File: src/rtl/hazard_ctrl.sv
// hazard_ctrl: pipeline hazard controller for a 5-stage core with branches resolved in ID.
//
// Detects load-use (LU), branch-on-ALU-result (BA) and branch-on-load (BL) hazards.
// Also freezes the whole pipeline while either cache reports busy.
// All control outputs are combinational from the current state and inputs.
// Only the FSM state and the resume register are clocked.
//
// Ports:
//   clk, rst_n           system clock, synchronous active-low reset
//   IFID_RS1/RS2         source registers of the instruction in ID
//   IDEX_RD              destination register of the instruction in EX
//   IDEX_MemRead         instruction in EX is a load
//   IDEX_RegWrite        instruction in EX writes a register
//   IFID_Branch          instruction in ID is a branch/jalr resolved in ID
//   BranchTaken          ID resolved a redirect this cycle
//   ICACHE/DCACHE_stall  a memory is busy
//   PC_Write, IFID_Write enables for the PC and the IF/ID register
//   IDEX_Bubble          insert a NOP into ID/EX
//   IFID_Flush           squash the instruction in IF/ID
//   Freeze               whole-pipeline hold during a memory stall
//   state                current FSM state (0 RUN, 1 STALL_B, 2 FREEZE), debug only
//
// Optional build macro HAZARD_PERF_CNT_EN adds two performance counter outputs:
//   stall_cycles (32)    cycles with PC_Write low
//   flush_count  (16)    cycles with IFID_Flush high
// Both counters wrap and reset to 0.

module hazard_ctrl (
    input  logic       clk,
    input  logic       rst_n,
    input  logic [4:0] IFID_RS1,
    input  logic [4:0] IFID_RS2,
    input  logic [4:0] IDEX_RD,
    input  logic       IDEX_MemRead,
    input  logic       IDEX_RegWrite,
    input  logic       IFID_Branch,
    input  logic       BranchTaken,
    input  logic       ICACHE_stall,
    input  logic       DCACHE_stall,
    output logic       PC_Write,
    output logic       IFID_Write,
    output logic       IDEX_Bubble,
    output logic       IFID_Flush,
    output logic       Freeze,
    output logic [1:0] state
`ifdef HAZARD_PERF_CNT_EN
    ,
    output logic [31:0] stall_cycles,
    output logic [15:0] flush_count
`endif
);

    typedef enum logic [1:0] {
        StRun    = 2'd0,
        StStallB = 2'd1,
        StFreeze = 2'd2,
        StRsvd   = 2'd3
    } state_e;

    state_e state_q, state_d;
    state_e resume_q, resume_d;
    state_e eff_state;

    logic rd_match;
    logic haz_lu;
    logic haz_ba;
    logic haz_bl;
    logic mem_stall;

    // x0 never creates a dependency, so it never stalls.
    assign rd_match  = (IDEX_RD != 5'd0) &&
                       ((IDEX_RD == IFID_RS1) || (IDEX_RD == IFID_RS2));
    assign haz_lu    = IDEX_MemRead && rd_match;
    assign haz_ba    = IFID_Branch && IDEX_RegWrite && !IDEX_MemRead && rd_match;
    assign haz_bl    = haz_lu && IFID_Branch;
    assign mem_stall = ICACHE_stall || DCACHE_stall;

    // State whose rules apply this cycle when no memory stall is present.
    // FREEZE behaves as the state it interrupted; the unused code acts as RUN.
    always_comb begin
        unique case (state_q)
            StFreeze: eff_state = resume_q;
            StStallB: eff_state = StStallB;
            default:  eff_state = StRun;
        endcase
    end

    // State register.
    always_ff @(posedge clk) begin
        if (!rst_n) begin
            state_q  <= StRun;
            resume_q <= StRun;
        end else begin
            state_q  <= state_d;
            resume_q <= resume_d;
        end
    end

    // Next-state logic.
    always_comb begin
        state_d  = state_q;
        resume_d = resume_q;
        if (state_q == StRsvd) begin
            state_d  = StRun;
            resume_d = StRun;
        end else if (mem_stall) begin
            state_d = StFreeze;
            // Only capture on entry; while frozen keep the interrupted state.
            if (state_q != StFreeze) begin
                resume_d = eff_state;
            end
        end else begin
            unique case (eff_state)
                StStallB: state_d = StRun;
                default:  state_d = haz_bl ? StStallB : StRun;
            endcase
        end
    end

    // Output logic.
    always_comb begin
        PC_Write    = 1'b0;
        IFID_Write  = 1'b0;
        IDEX_Bubble = 1'b0;
        IFID_Flush  = 1'b0;
        Freeze      = 1'b0;
        if (mem_stall) begin
            Freeze = 1'b1;
        end else if (eff_state == StStallB) begin
            // Second bubble of a branch-on-load; the redirect is not yet trustworthy.
            IDEX_Bubble = 1'b1;
        end else if (haz_lu || haz_ba) begin
            IDEX_Bubble = 1'b1;
        end else begin
            PC_Write   = 1'b1;
            IFID_Write = 1'b1;
            IFID_Flush = BranchTaken;
        end
    end

    assign state = state_q;

`ifdef HAZARD_PERF_CNT_EN
    logic [31:0] stall_cycles_q;
    logic [15:0] flush_count_q;

    always_ff @(posedge clk) begin
        if (!rst_n) begin
            stall_cycles_q <= 32'd0;
            flush_count_q  <= 16'd0;
        end else begin
            if (!PC_Write) begin
                stall_cycles_q <= stall_cycles_q + 32'd1;
            end
            if (IFID_Flush) begin
                flush_count_q <= flush_count_q + 16'd1;
            end
        end
    end

    assign stall_cycles = stall_cycles_q;
    assign flush_count  = flush_count_q;
`endif

endmodule
File: config.mk
export PLATFORM = asap7
export DESIGN_NAME = hazard_ctrl
export DESIGN_NICKNAME = d
export VERILOG_FILES = /design/src/rtl/hazard_ctrl.sv
export SDC_FILE = /design/constraint.sdc
export NUM_CORES = 1
export LEC_CHECK = 0
export BUFFER_PORTS_ARGS = -buffer_cell BUFx2_ASAP7_75t_R
export CAP_MARGIN = 20
export CORE_AREA = 1 1 5.1 5.3
export CORNER = BC
export CTS_CLUSTER_SIZE = 10
export DETAILED_ROUTE_END_ITERATION = 7
export DIE_AREA = 0 0 6.1 6.3
export PLACE_DENSITY = 0.69
export REMOVE_ABC_BUFFERS = 1
export SLEW_MARGIN = 20
export SYNTH_ARGS = -nofsm -noshare
export SYNTH_HDL_FRONTEND = slang
export SYNTH_SLANG_ARGS = --single-unit
export TNS_END_PERCENT = 5
File: constraint.sdc
# times in ps, capacitances in fF
create_clock -name clk -period 170 [get_ports clk]
set_input_delay 8.5 -clock clk [delete_from_list [all_inputs] [get_ports clk]]
set_output_delay 8.5 -clock clk [all_outputs]
set_load 1 [all_outputs]
File: asap7_excerpts/config.mk
# From asap7/config.mk (excerpt)
# A value set with ?= is a default, which the design's own settings replace.
export DONT_USE_CELLS          = *x1p*_ASAP7* *xp*_ASAP7*
export DONT_USE_CELLS          += SDF* ICG*
export IO_PLACER_H             ?= M4
export IO_PLACER_V             ?= M5
export PLACE_DENSITY ?= 0.60
export MIN_ROUTING_LAYER       ?= M2
export MIN_CLK_ROUTING_LAYER   ?= M4
export MAX_ROUTING_LAYER       ?= M7
File: asap7_excerpts/tech.lef
# From asap7/lef/asap7_tech_1x_201209.lef (excerpt)
LAYER M1
  TYPE ROUTING ;
  DIRECTION VERTICAL ;
  PITCH 0.036 ;
  WIDTH 0.018 ;
END M1
LAYER M2
  TYPE ROUTING ;
  DIRECTION HORIZONTAL ;
  WIDTH 0.018 ;
  PITCH 0.045 0.036 ;
END M2
LAYER M3
  TYPE ROUTING ;
  DIRECTION VERTICAL ;
  PITCH 0.036 ;
  WIDTH 0.018 ;
END M3
LAYER M4
  TYPE ROUTING ;
  DIRECTION HORIZONTAL ;
  PITCH 0.048 ;
  WIDTH 0.024 ;
END M4
LAYER M5
  TYPE ROUTING ;
  DIRECTION VERTICAL ;
  PITCH 0.048 ;
  WIDTH 0.024 ;
END M5
LAYER M6
  TYPE ROUTING ;
  DIRECTION HORIZONTAL ;
  PITCH 0.064 ;
  WIDTH 0.032 ;
END M6
LAYER M7
  TYPE ROUTING ;
  DIRECTION VERTICAL ;
  PITCH 0.064 ;
  WIDTH 0.032 ;
  TYPE ROUTING ;
  DIRECTION VERTICAL ;
END M7
# From asap7/lef/asap7sc7p5t_28_R_1x_220121a.lef (excerpt)
SITE asap7sc7p5t
  CLASS CORE ;
  SIZE 0.054 BY 0.270 ;
END asap7sc7p5t
File: asap7_excerpts/setRC.tcl
# From asap7/setRC.tcl (excerpt)
# kohm/um and fF/um, for estimates until the routed wires are extracted.
set_layer_rc -layer M2 -resistance 4.62311E-02 -capacitance 1.84542E-01
set_layer_rc -layer M3 -resistance 3.63251E-02 -capacitance 1.53955E-01
set_layer_rc -layer M4 -resistance 2.03083E-02 -capacitance 1.89434E-01
set_layer_rc -layer M5 -resistance 1.93005E-02 -capacitance 1.71593E-01
set_layer_rc -layer M6 -resistance 1.18619E-02 -capacitance 1.76146E-01
set_layer_rc -layer M7 -resistance 1.25311E-02 -capacitance 1.47030E-01
set_wire_rc -signal -resistance 3.23151E-02 -capacitance 1.73323E-01
set_wire_rc -clock -resistance 5.13971E-02 -capacitance 1.44549E-01
File: asap7_excerpts/cells.lib
/* An excerpt, not the whole library; the values are those that the flow read. It holds, for a
   selection of cell families, the type with the most instances after synthesis of the first run.
   Some cells of the worst setup path after synthesis of the first run are included. Some of that
   path's arcs have their delay table, with only the index points near the path's slews and loads.
   Units and nominal conditions, the same in each file, are given once. Everything else is left out.
   */
/* asap7/lib/NLDM/asap7sc7p5t_INVBUF_RVT_FF_nldm_220122.lib.gz */
library (asap7sc7p5t_INVBUF_RVT_FF_nldm_211120) {
  delay_model : table_lookup;
  capacitive_load_unit (1,ff);
  leakage_power_unit : "1pW";
  time_unit : "1ps";
  voltage_unit : "1V";
  nom_temperature : 0;
  nom_voltage : 0.77;
  operating_conditions (PVT_0P77V_0C) {
    process : 1;
    temperature : 0;
    voltage : 0.77;
  }
  lu_table_template (delay_template_7x7_x1) {
    variable_1 : input_net_transition;
    variable_2 : total_output_net_capacitance;
  }
  cell (BUFx2_ASAP7_75t_R) {
    area : 0.0729;
    pin (Y) {
      direction : output;
      function : "A";
      max_capacitance : 92.16;
      timing () {
        related_pin : "A";
        timing_sense : positive_unate;
        timing_type : combinational;
        cell_fall (delay_template_7x7_x1) {
          index_1 ("5, 10");
          index_2 ("1.44, 2.88, 5.76");
          values ( \
            "13.3951, 15.6055, 19.421", \
            "15.033, 17.2451, 21.0313" \
          );
        }
      }
    }
    pin (A) {
      direction : input;
      capacitance : 0.577042;
    }
  }
  cell (INVx2_ASAP7_75t_R) {
    area : 0.05832;
    pin (Y) {
      direction : output;
      function : "!A";
      max_capacitance : 92.16;
      timing () {
        related_pin : "A";
        timing_sense : negative_unate;
        timing_type : combinational;
        cell_fall (delay_template_7x7_x1) {
          index_1 ("10, 20, 40");
          index_2 ("2.88, 5.76, 11.52");
          values ( \
            "7.70026, 11.1566, 17.8942", \
            "9.84565, 14.151, 21.0103", \
            "12.6278, 18.3764, 26.9845" \
          );
        }
      }
    }
    pin (A) {
      direction : input;
      capacitance : 1.32045;
    }
  }
}
/* asap7/lib/NLDM/asap7sc7p5t_SIMPLE_RVT_FF_nldm_211120.lib.gz */
library (asap7sc7p5t_SIMPLE_RVT_FF_nldm_250407) {
  lu_table_template (delay_template_7x7) {
    variable_1 : input_net_transition;
    variable_2 : total_output_net_capacitance;
  }
  cell (AND2x2_ASAP7_75t_R) {
    area : 0.08748;
    cell_leakage_power : 91.3895;
    leakage_power () {
      value : 91.3895;
    }
    pin (Y) {
      direction : output;
      function : "(A * B)";
      max_capacitance : 92.16;
    }
    pin (A) {
      direction : input;
      capacitance : 0.565527;
    }
    pin (B) {
      direction : input;
      capacitance : 0.577011;
    }
  }
  cell (AND3x1_ASAP7_75t_R) {
    area : 0.08748;
    pin (Y) {
      direction : output;
      function : "(A * B * C)";
      max_capacitance : 46.08;
      timing () {
        related_pin : "C";
        timing_sense : positive_unate;
        timing_type : combinational;
        cell_fall (delay_template_7x7) {
          index_1 ("5, 10, 20");
          index_2 ("0.72, 1.44, 2.88");
          values ( \
            "11.4215, 13.3751, 16.9057", \
            "13.1027, 15.0537, 18.5917", \
            "15.9746, 17.9579, 21.5274" \
          );
        }
      }
    }
    pin (A) {
      direction : input;
      capacitance : 0.653322;
    }
    pin (B) {
      direction : input;
      capacitance : 0.612447;
    }
    pin (C) {
      direction : input;
      capacitance : 0.645417;
    }
  }
  cell (OR4x1_ASAP7_75t_R) {
    area : 0.10206;
    pin (Y) {
      direction : output;
      function : "(A) + (B) + (C) + (D)";
      max_capacitance : 46.08;
      timing () {
        related_pin : "C";
        timing_sense : positive_unate;
        timing_type : combinational;
        cell_fall (delay_template_7x7) {
          index_1 ("10, 20, 40");
          index_2 ("0.72, 1.44");
          values ( \
            "25.9044, 28.7735", \
            "27.6714, 30.5369", \
            "30.6466, 33.6204" \
          );
        }
      }
    }
    pin (A) {
      direction : input;
      capacitance : 0.65693;
    }
    pin (B) {
      direction : input;
      capacitance : 0.613645;
    }
    pin (C) {
      direction : input;
      capacitance : 0.612334;
    }
    pin (D) {
      direction : input;
      capacitance : 0.630443;
    }
  }
  cell (XOR2x2_ASAP7_75t_R) {
    area : 0.16038;
    cell_leakage_power : 157.72;
    leakage_power () {
      value : 157.72;
    }
    pin (Y) {
      direction : output;
      function : "(A * !B) + (!A * B)";
      max_capacitance : 92.16;
    }
    pin (A) {
      direction : input;
      capacitance : 0.995826;
    }
    pin (B) {
      direction : input;
      capacitance : 1.08174;
    }
  }
}
/* asap7/lib/NLDM/asap7sc7p5t_SEQ_RVT_FF_nldm_220123.lib */
library (asap7sc7p5t_SEQ_RVT_FF_nldm_220123) {
  lu_table_template (delay_template_7x7) {
    variable_1 : input_net_transition;
    variable_2 : total_output_net_capacitance;
  }
  cell (DFFHQNx1_ASAP7_75t_R) {
    area : 0.2916;
    leakage_power () {
      value : 150.698;
    }
    pin (QN) {
      direction : output;
      function : "IQN";
      max_capacitance : 46.08;
      timing () {
        related_pin : "CLK";
        timing_sense : non_unate;
        timing_type : rising_edge;
        cell_rise (delay_template_7x7) {
          index_1 ("5, 10");
          index_2 ("0.72, 1.44, 2.88");
          values ( \
            "33.7549, 37.0862, 42.5329", \
            "35.3278, 38.6193, 44.0722" \
          );
        }
      }
    }
    pin (CLK) {
      direction : input;
      capacitance : 0.52201;
    }
    pin (D) {
      direction : input;
      capacitance : 0.62135;
    }
    ff (IQN,IQNN) {
      clocked_on : "CLK";
      next_state : "!D";
    }
  }
}
## After elaboration in Yosys (flattened, before gate mapping)

Index checks and enable logic that the tools add are counted.

| storage, ports and cells | value |
|---|---|
| flip-flop bits (word level) | 4 |
| input port bits | 23 |
| output and inout bits | 7 |
| logic and storage cells | 39 |

| cells by class | value |
|---|---|
| eq/ne operators | 7 |
| muxes and demuxes | 14 |
| bitwise logic cells | 1 |
| reduce and logical (&&, ||, !) cells | 14 |

Operator list:

| operator | number |
|---|---|
| $mux 1 | 12 |
| $eq 5x5->1 | 2 |
| $logic_and 1x1->1 | 6 |
| $reduce_bool 5->1 | 1 |
| $eq 2x1->1 const B | 2 |
| $eq 2x2->1 const B | 2 |
| $pmux 2 s2 | 1 |
| $reduce_or 4->1 | 1 |
| $logic_or 1x1->1 | 3 |
| $mux 2 | 1 |
| $ne 2x2->1 const B | 1 |
| $reduce_and 2->1 | 1 |
| $reduce_or 2->1 | 1 |
| $logic_not 1->1 | 1 |
| $not 1->1 | 1 |

## Depth between registers and ports, before layout

Gate-level depths: netlist of the first run.

| depth | value |
|---|---|
| word-level depth | 8 |
| depth in mapped cells | 5 |
| depth with buffers taken out | 5 |

## Least setup slack after synthesis of the first run

OpenSTA, ideal clock, no wires.

| timing | value |
|---|---|
| path type | register -> output |
| start point | reg state_q[0], in the netlist state[0] |
| end point | out PC_Write |
| data arrival time | 127.0 ps |
| data required time | 161.5 ps |
| setup slack | 34.5 ps |
| stages on the path, launching flop included | 6 |
| path buffers | 1 |
| cell sequence | DFFHQNx1 INVx2 OR4x1 AND3x1 AND2x2 BUFx2 |

| on the way | value |
|---|---|
| word-level cells in the longest chain between the ends | 5 |

Ends and longest elaborated chain:

| what | RTL line | source |
|---|---|---|
| from (decl) | 60 | `state_e state_q, state_d;` |
| from (signal assigned) | 91 | `state_q <= StRun;` |
| from (signal assigned) | 94 | `state_q <= state_d;` |
| $eq 2x1->1 / $eq 2x2->1 (equally long branches) | 81 | `unique case (state_q)` |
| $pmux 2 s2 * | 81 |  |
| $eq 2x1->1 * | 129 | `end else if (eff_state == StStallB) begin` |
| $mux 1 * (2 in series) | - |  |
| to (decl) | 40 | `output logic PC_Write,` |

Mark *: on every way between the ends. The rest lies on a longest branch, timed or not.

## Worst setup path in the final report of the first run

| timing | value |
|---|---|
| start point | reg state_q[0], in the netlist state[0] |
| end point | out PC_Write |

| on the way | value |
|---|---|
| word-level cells in the longest chain between the ends | 5 |

Ends and longest elaborated chain:

| what | RTL line | source |
|---|---|---|
| $eq 2x1->1 / $eq 2x2->1 (equally long branches) | 81 |  |
| $pmux 2 s2 * | 81 |  |
| $eq 2x1->1 * | 129 |  |
| $mux 1 * | 129 |  |
| $mux 1 * | 127 | `if (mem_stall) begin` |

Marked as above.

## The excerpt's cells in the synthesized netlist of the first run

Instances and area:

| cell | number | total area (µm²) |
|---|---|---|
| XOR2x2 | 9 | 1.443 |
| DFFHQNx1 | 4 | 1.166 |
| AND2x2 | 4 | 0.350 |
| AND3x1 | 4 | 0.350 |
| OR4x1 | 1 | 0.102 |
| BUFx2 | 1 | 0.073 |
| INVx2 | 1 | 0.058 |
| types not in the excerpt (11) | 20 | 1.837 |
| total | 44 | 5.380 |

## Cell delays on the worst setup path before layout of the first run

OpenSTA, ideal clock, no wires.

| start of the path | value |
|---|---|
| path type | register -> output |
| clock arrival at the launching flip-flop | 0.0 ps |

Arc by arc:

| cell | timing arc | edges | slew at the input (ps) | fanout | output load (fF) | arc delay (ps) |
|---|---|---|---|---|---|---|
| DFFHQNx1 | CLK -> QN | rise -> rise | 0.0 | 3 | 2.60 | 39.9 |
| INVx2 | A -> Y | rise -> fall | 24.3 | 4 | 3.29 | 11.1 |
| OR4x1 | C -> Y | fall -> fall | 13.6 | 2 | 1.21 | 28.5 |
| AND3x1 | C -> Y | fall -> fall | 12.8 | 3 | 1.81 | 16.8 |
| AND2x2 | A -> Y | fall -> fall | 11.3 | 2 | 1.58 | 17.1 |
| BUFx2 | A -> Y | fall -> fall | 7.6 | 1 | 1.00 | 13.6 |

| at the end point | value |
|---|---|
| data arrival time | 127.0 ps |
| data required time | 161.5 ps |
| setup slack | 34.5 ps |

==> results.toml, run 1 <==
[drt]
m3RoutedLength_um = 49
topRoutingLayerUsed = "M5"
viasPerCell = 4.60
wl_um = 116
drc_errors = 0
drtAntennaViolNets = 0
m4_length_um = 29
wl_m2_um = 31
wl_per_cell_um = 1.10
num_vias = 483
drtIter0Drc = 13
drtPass1Iterations = 2

[logic_synthesis]
syn-cell-area_sq_um = 5.38
ys_seq_elements = 4
ys_seq_area_frac = 0.217
netlist_instances = 44
synth_cell_types = 18
syn_area_per_cell_sq_um = 0.122
ys_warn_count = 1

[critical_path]
end_kind = "output pin"
worstSetupPathType = "flop to output pin"
crit_arrival_ps = 153
cp_max_fo = 4
required_ps = 162
critPathLaunchType = "flop"

[timing]
finalSetupTns_ps = 0
finClkSkew_ps = 0.726
finalCritPeriodShare = 0.952
setup_ws_ps = 8.16
fmax_mhz = 6180
maxSlewViolCount = 0
rsz0062_at_grt = "no"
setup_viol = 0
max_slew_margin = 0.897
final-hold-violation-count = 0
worst_slew_pin_slew_ps = 32.8
min_period_ps = 162

[die]
rows = 15
ioPinCount = 30
die_x_um = 6.10
initial_core_util = 0.328
core_sq_um = 16.4
die-area_sq_um = 38.4
die_y_um = 6.30

[clock_tree]
clock_latency_ps = 25
cts_sinks = 4
numCtsBuffers = 3
cts_root_buf = "BUFx2"
cts_htree_levels = 1
cts_buffer_depth = 2
cts_setup_buffers = 0
tritoncts = "built"
clk_pin_slew_worst_paths_ps = 7

[finish]
drive_gt1_frac = 0.653
final_util = 0.519
finalNetCount = 100
syn_to_final_growth_pct = 58.3
fillers = 105
n_antenna_cell = 0

[worst_hold_path]
worstHoldPathType = "input port to flop"

[run]
max_cap_violations = 0

[global_route]
gr-usage-all-layers = 0.0421
grt_max_degree = 6
grt_pass1_vias = 542
grt.overflow.total = 0
grt_pass1_wl_um = 200

[placed_design]
gp_congestion = 0.521
hpwl_um = 113
io_buffers = 29
pre_cts_slack_ps = 29.3

[power]
peakVddDrop_mv = 2.53
power_density_nw_per_um2 = 13600
leakagePower_nw = 5.49
total_power_w = 0.000116

[status]
status = "complete, no violations"
flip-flops by register name (all words and copies together), names as in the netlist:
register  count
resume_q      2
state         2
path summary, 6_finish.rpt:
kind,depth (start not counted),endpoint,startpoint,slack [ps]
worst min-delay path,3,state[0],IFID_Branch,6
worst min register to register,2,resume_q[1],resume_q[1],42
worst max-delay path,5,PC_Write,state[0],8
worst max register to register,3,state[0],state[1],48
through the flow:
stage,hold slack (ps),cell area [sq um],std cells
final,5.58,8.51,105
after global routing,5.06,8.51,105
after CTS,5.44,8.51,105
after detailed placement,32.5,8.30,102
after global placement,32.9,8.30,102
after floorplan,18.8,5.31,43
Yosys cell counts:
| cell | n | area, sq um |
|---|---|---|
| INVx2 | 1 | 0.0583 |
| AO21x2 | 1 | 0.102 |
| XOR2x1 | 1 | 0.175 |
| DFFHQNx1 | 4 | 1.17 |
| OA21x2 | 1 | 0.102 |
| AND3x1 | 4 | 0.350 |
| AO21x1 | 3 | 0.262 |
| INVx1 | 4 | 0.175 |
| XOR2x2 | 9 | 1.44 |
| AND2x2 | 4 | 0.350 |
| AOI21x1 | 1 | 0.117 |
| NAND2x1 | 3 | 0.262 |
| OR4x1 | 1 | 0.102 |
| AND4x1 | 1 | 0.102 |
| OR5x1 | 3 | 0.350 |
| BUFx2 | 1 | 0.0729 |
| NOR2x1 | 1 | 0.0875 |
| AND3x2 | 1 | 0.102 |
where the power goes:
part           total (W)  leakage (nW)  internal (W)  switching, W
Combinational  0.0000418          4.71     0.0000277     0.0000141
Sequential     0.0000373         0.651     0.0000364   0.000000895
Clock          0.0000368         0.130     0.0000232     0.0000136
Total           0.000116          5.49     0.0000873     0.0000286
layer usage:
layer,vias up,GRT usage
M7,-,0
M6,0,0
M5,0,0.0283
M4,10,0.0459
M3,39,0.0749
M2,223,0.0624
M1,211,-
cells by family after synthesis:
kind of cell | Yosys count | share of synthesized area
AOI/OAI and AO/OA | 6 | 0.108
and+or+nand+nor | 18 | 0.317
DFF | 4 | 0.217
buffers and inverters | 6 | 0.0569
xor gates and xnor gates | 10 | 0.301
worst max-delay path, cell delays in order (launching register included):
cell and delay [ps]:
DFFHQNx1 43, INVx2 11, OR4x1 26, AND3x1 18, AND2x2 17, BUFx2 14
placed cells by master, fill, tap and decap left out, types with 3 or more instances in the layout:
master and count:
BUFx2 32, XOR2x2 9, INVx1 4, AND3x1 4, AND2x2 4, DFFHQNx1 4
NAND2x1 3, OR5x1 3, AO21x1 3
timing repair:
| item | in CTS | in global routing |
|---|---|---|
| endpoints found under the setup margin | 0 | 2 |
| hold buffers | 0 | 0 |
| gates resized for setup | 0 | 0 |
| endpoints found under the hold margin | 0 | 0 |
final cells by class:
type	count	area (sq um)	area share
clock buffers	3	0.219	0.0257
inverters	5	0.233	0.0274
multi-input cells	34	3.91	0.459
flip-flops and latches	4	1.17	0.137
well taps	30	0.875	0.103
repair buffers	29	2.11	0.248
Power figures use the tool's default switching activity.
==> inputs of run 2 (changes only) <==
--- a/config.mk
+++ b/config.mk
@@ -12,6 +12,7 @@
 export CTS_CLUSTER_SIZE = 10
 export DETAILED_ROUTE_END_ITERATION = 7
 export DIE_AREA = 0 0 6.1 6.3
+export MAX_ROUTING_LAYER = M5
 export PLACE_DENSITY = 0.69
 export REMOVE_ABC_BUFFERS = 1
 export SLEW_MARGIN = 20
==> results.toml, run 2 (synthesized netlist as in run 1, its figures left out) <==
[power]
power_frac_clock = 0.318
peakVddDrop_mv = 2.49
seq_power_share = 0.322
power.switching_w = 0.0000286
p_comb_frac = 0.361
power_density_nw_per_um2 = 13600
leakagePower_nw = 5.49
internal_power_w = 0.0000873
p_sw_frac = 0.247

[drt]
drtPass1Iterations = 2
wl_um = 117
drtIter0Drc = 11
wl_m2_um = 40
m4_length_um = 20
num_vias = 485
wl_per_cell_um = 1.11
drtAntennaViolNets = 0
viasPerCell = 4.62
m3RoutedLength_um = 49
drc_errors = 0

[critical_path]
cp_max_fo = 4
r2r_start = "state[1]"
end_kind = "output pin"
crit_start = "state[0]"
crit_arrival_ps = 153
critPathLaunchType = "flop"
worstSetupPathType = "flop to output pin"
required_ps = 162

[die]
die_x_um = 6.10
initial_core_util = 0.328
rows = 15
core_sq_um = 16.4
die_y_um = 6.30
ioPinCount = 30
die-area_sq_um = 38.4

[worst_hold_path]
worstHoldPathType = "input port to flop"
min-delay-start = "IFID_Branch"

[global_route]
gr-usage-all-layers = 0.0548
grt_pass1_wl_um = 197
grt.overflow.total = 0
grt_pass1_vias = 544
grt_max_degree = 6

[finish]
drive_gt1_frac = 0.653
finalNetCount = 100
syn_to_final_growth_pct = 58.3
layout_common_cells = "BUFx2, XOR2x2"
fillers = 106
n_antenna_cell = 0
final_common_cell = "BUFx2"
multi_input_area_sq_um = 3.91
seq_area_sq_um = 1.17

[timing]
finalCritPeriodShare = 0.952
min_period_ps = 162
whs_ps = 5.59
finClkSkew_ps = 0.714
final-hold-violation-count = 0
fmax_mhz = 6180
finalSetupTns_ps = 0
max_slew_margin = 0.898
setup_viol = 0
worst_slew_pin_slew_ps = 32.7
maxSlewViolCount = 0
rsz0062_at_grt = "no"

[clock_tree]
cts_buffer_depth = 2
cts_htree_levels = 1
numCtsBuffers = 3
clk_pin_slew_worst_paths_ps = 7
cts_root_buf = "BUFx2"
clock_latency_ps = 25
cts_setup_buffers = 0
post_cts_resized = 0
tritoncts = "built"
cts_sinks = 4
postCtsHoldBufs = 0

[status]
status = "complete, no violations"

[placed_design]
hpwl_um = 113
io_buffers = 29
gp_congestion = 0.584

[run]
max_cap_violations = 0
-- run 2: layer usage --
metal,vias up,global-route usage,share of wire
M1,211,-,-
M2,225,0.0777,0.34
M3,41,0.0757,0.42
M4,8,0.0252,0.17
M5,0,0.0305,0.043
M6,0,-,0
M7,-,-,0
-- run 2: cell type report --
class                      count  share of cell area
sequential                     4               0.137
timing repair buffer          29               0.248
tap                           30               0.103
clock buffer                   3              0.0257
multi-input combinational     34               0.459
inverter                       5              0.0274
-- run 2: stage by stage --
step | area (sq um) | power (W) | util | worst slack, ps | instances
2_1_floorplan | 5.31 | 0.0000615 | - | 47.4 | 43
3_3_place_gp | 8.30 | 0.0000798 | 0.506 | 30.1 | 102
3_5_place_dp | 8.30 | 0.0000800 | 0.506 | 29.2 | 102
4_1_cts | 8.51 | 0.000117 | 0.519 | 4.47 | 105
5_1_grt | 8.51 | 0.000120 | 0.519 | 2.37 | 105
6_report | 8.51 | 0.000116 | 0.519 | 8.20 | 105
-- run 2: worst max-delay path, cell delays in order (launching register included) --
cell and delay (ps):
DFFHQNx1 42, INVx2 11, OR4x1 26, AND3x1 18, AND2x2 17, BUFx2 14
-- run 2: path summary, 6_finish.rpt --
path	slack, ps	cells after the start	endpoint
worst max-delay path	8	5	PC_Write
worst min-delay path	6	3	state[0]
worst max register to register	49	3	state[0]
worst min register to register	42	2	resume_q[1]
-- run 2: power by group through the flow --
stage	logic, W	registers (W)	clock network, W
6_report	0.0000418	0.0000373	0.0000368
5_1_grt	0.0000434	0.0000373	0.0000393
4_1_cts	0.0000422	0.0000372	0.0000375
3_5_place_dp	0.0000421	0.0000379	0
3_3_place_gp	0.0000419	0.0000379	0
2_1_floorplan	0.0000236	0.0000379	0
==> inputs of run 3 (changes only) <==
--- a/config.mk
+++ b/config.mk
@@ -13,7 +13,7 @@
 export DETAILED_ROUTE_END_ITERATION = 7
 export DIE_AREA = 0 0 6.1 6.3
 export MAX_ROUTING_LAYER = M5
-export PLACE_DENSITY = 0.69
+export PLACE_DENSITY = 0.72
 export REMOVE_ABC_BUFFERS = 1
 export SLEW_MARGIN = 20
 export SYNTH_ARGS = -nofsm -noshare
==> results.toml, run 3 (synthesized netlist as in run 1, its figures left out) <==
[die]
core_sq_um = 16.4
rows = 15
initial_core_util = 0.328
ioPinCount = 30
die_y_um = 6.30
die-area_sq_um = 38.4
die_x_um = 6.10

[critical_path]
regToRegSetupSlack_ps = 45
reg2reg_to = "state[0]"
critPathLaunchType = "flop"
worstSetupPathType = "flop to output pin"
ff2ff_path_depth = 4
r2r_start = "state[0]"
required_ps = 162
crit_slowest_cell = "DFFHQNx1"
max_stage_delay_ps = 40
end_kind = "output pin"
path_cells = "INVx2 -> OR4x1 -> AND3x1 -> AND2x2 -> BUFx2"
crit_arrival_ps = 155
cp_max_fo = 4

[drt]
m3RoutedLength_um = 51
num_vias = 485
drtAntennaViolNets = 0
wl_m2_um = 37
m4_length_um = 23
viasPerCell = 4.58
topRoutingLayerUsed = "M5"
wl_per_cell_um = 1.11
wl_um = 118
drtIter0Drc = 14
drc_errors = 0
drtPass1Iterations = 2

[clock_tree]
numCtsBuffers = 3
cts_sinks = 4
clk_pin_slew_worst_paths_ps = 7
cts_buffer_depth = 2
cts_setup_buffers = 0
post_cts_resized = 0
postCtsHoldBufs = 0
cts_htree_levels = 1
cts_root_buf = "BUFx2"
clock_latency_ps = 25
tritoncts = "built"

[finish]
multi_input_area_sq_um = 3.91
drive_gt1_frac = 0.658
layout_common_cells = "BUFx2, XOR2x2"
fin_area_sq_um = 8.60
syn_to_final_growth_pct = 59.9
final_common_cell = "BUFx2"
n_antenna_cell = 0
final_util = 0.524
seq_area_sq_um = 1.17
finalNetCount = 101
fillers = 95

[worst_hold_path]
worstHoldPathType = "input port to flop"
hold_end = "state[0]"
min-delay-start = "IFID_Branch"
hold_depth = 3

[timing]
max_slew_margin = 0.899
finClkSkew_ps = 0.889
min_period_ps = 163
finalCritPeriodShare = 0.960
final-hold-violation-count = 0
maxSlewViolCount = 0
setup_viol = 0
fmax_mhz = 6130
rsz0062_at_grt = "no"
finalSetupTns_ps = 0
worst_slew_pin_slew_ps = 32.4

[placed_design]
gp_congestion = 0.575
io_buffers = 29
place_area_sq_um = 8.30
hpwl_um = 115

[power]
leakagePower_nw = 5.65
power_density_nw_per_um2 = 13500
peakVddDrop_mv = 2.56

[global_route]
grt_max_degree = 6
grt_pass1_vias = 568
grt_pass1_wl_um = 199
gr-usage-all-layers = 0.0540
grt.overflow.total = 0

[status]
status = "complete, no violations"

[run]
max_cap_violations = 0
run 3: cell count changes in the layout (fill, tap and decap cells not counted), sizes merged:
cell	change
BUF	+1
run 3: where the power goes:
group / internal (W) / leakage [nW] / switching, W
logic: 0.0000277 / 4.87 / 0.0000141
clock network: 0.0000232 / 0.130 / 0.0000138
registers: 0.0000364 / 0.651 / 0.000000875
total: 0.0000873 / 5.65 / 0.0000288
run 3: critical path, delay by kind of cell, from the launching register on:
kind	cells	cell delay [ps]
AND/OR/NAND/NOR	3	64
flip-flops	1	40
buffers and inverters	2	24
run 3: layer usage:
metal	global-route usage	up-vias
M2	0.0664	222
M4	0.0310	10
M7	-	-
M1	-	213
M6	-	0
M5	0.0272	0
M3	0.0806	40
run 3: final cells by class:
| cell class | count | share of cell area |
|---|---|---|
| multi-input combinational | 34 | 0.454 |
| timing repair buffer | 30 | 0.256 |
| sequential | 4 | 0.136 |
| tap | 30 | 0.102 |
| inverter | 5 | 0.0271 |
| clock buffer | 3 | 0.0254 |
run 3: how the worst max path moves through the flow:
stage,to,start,cells past startpoint
finish,IFID_Write,state[0],5
global placement,PC_Write,IDEX_RD[2],6
floorplan,IFID_Write,state[0],4
detailed placement,IFID_Write,IDEX_RD[2],6
CTS,IFID_Write,state[0],5
global route,IFID_Write,state[0],5
run 3: per-stage QoR:
| step | total power [W] | hold WS, ps | worst slack, ps | std cells |
|---|---|---|---|---|
| after floorplan | 0.0000615 | 18.8 | 47.4 | 43 |
| after global routing | 0.000119 | 6.00 | 2.89 | 106 |
| final | 0.000116 | 5.87 | 6.87 | 106 |
| after CTS | 0.000117 | 5.98 | 3.41 | 105 |
| after global placement | 0.0000800 | 32.3 | 31.0 | 102 |
| after detailed placement | 0.0000801 | 32.9 | 30.4 | 102 |
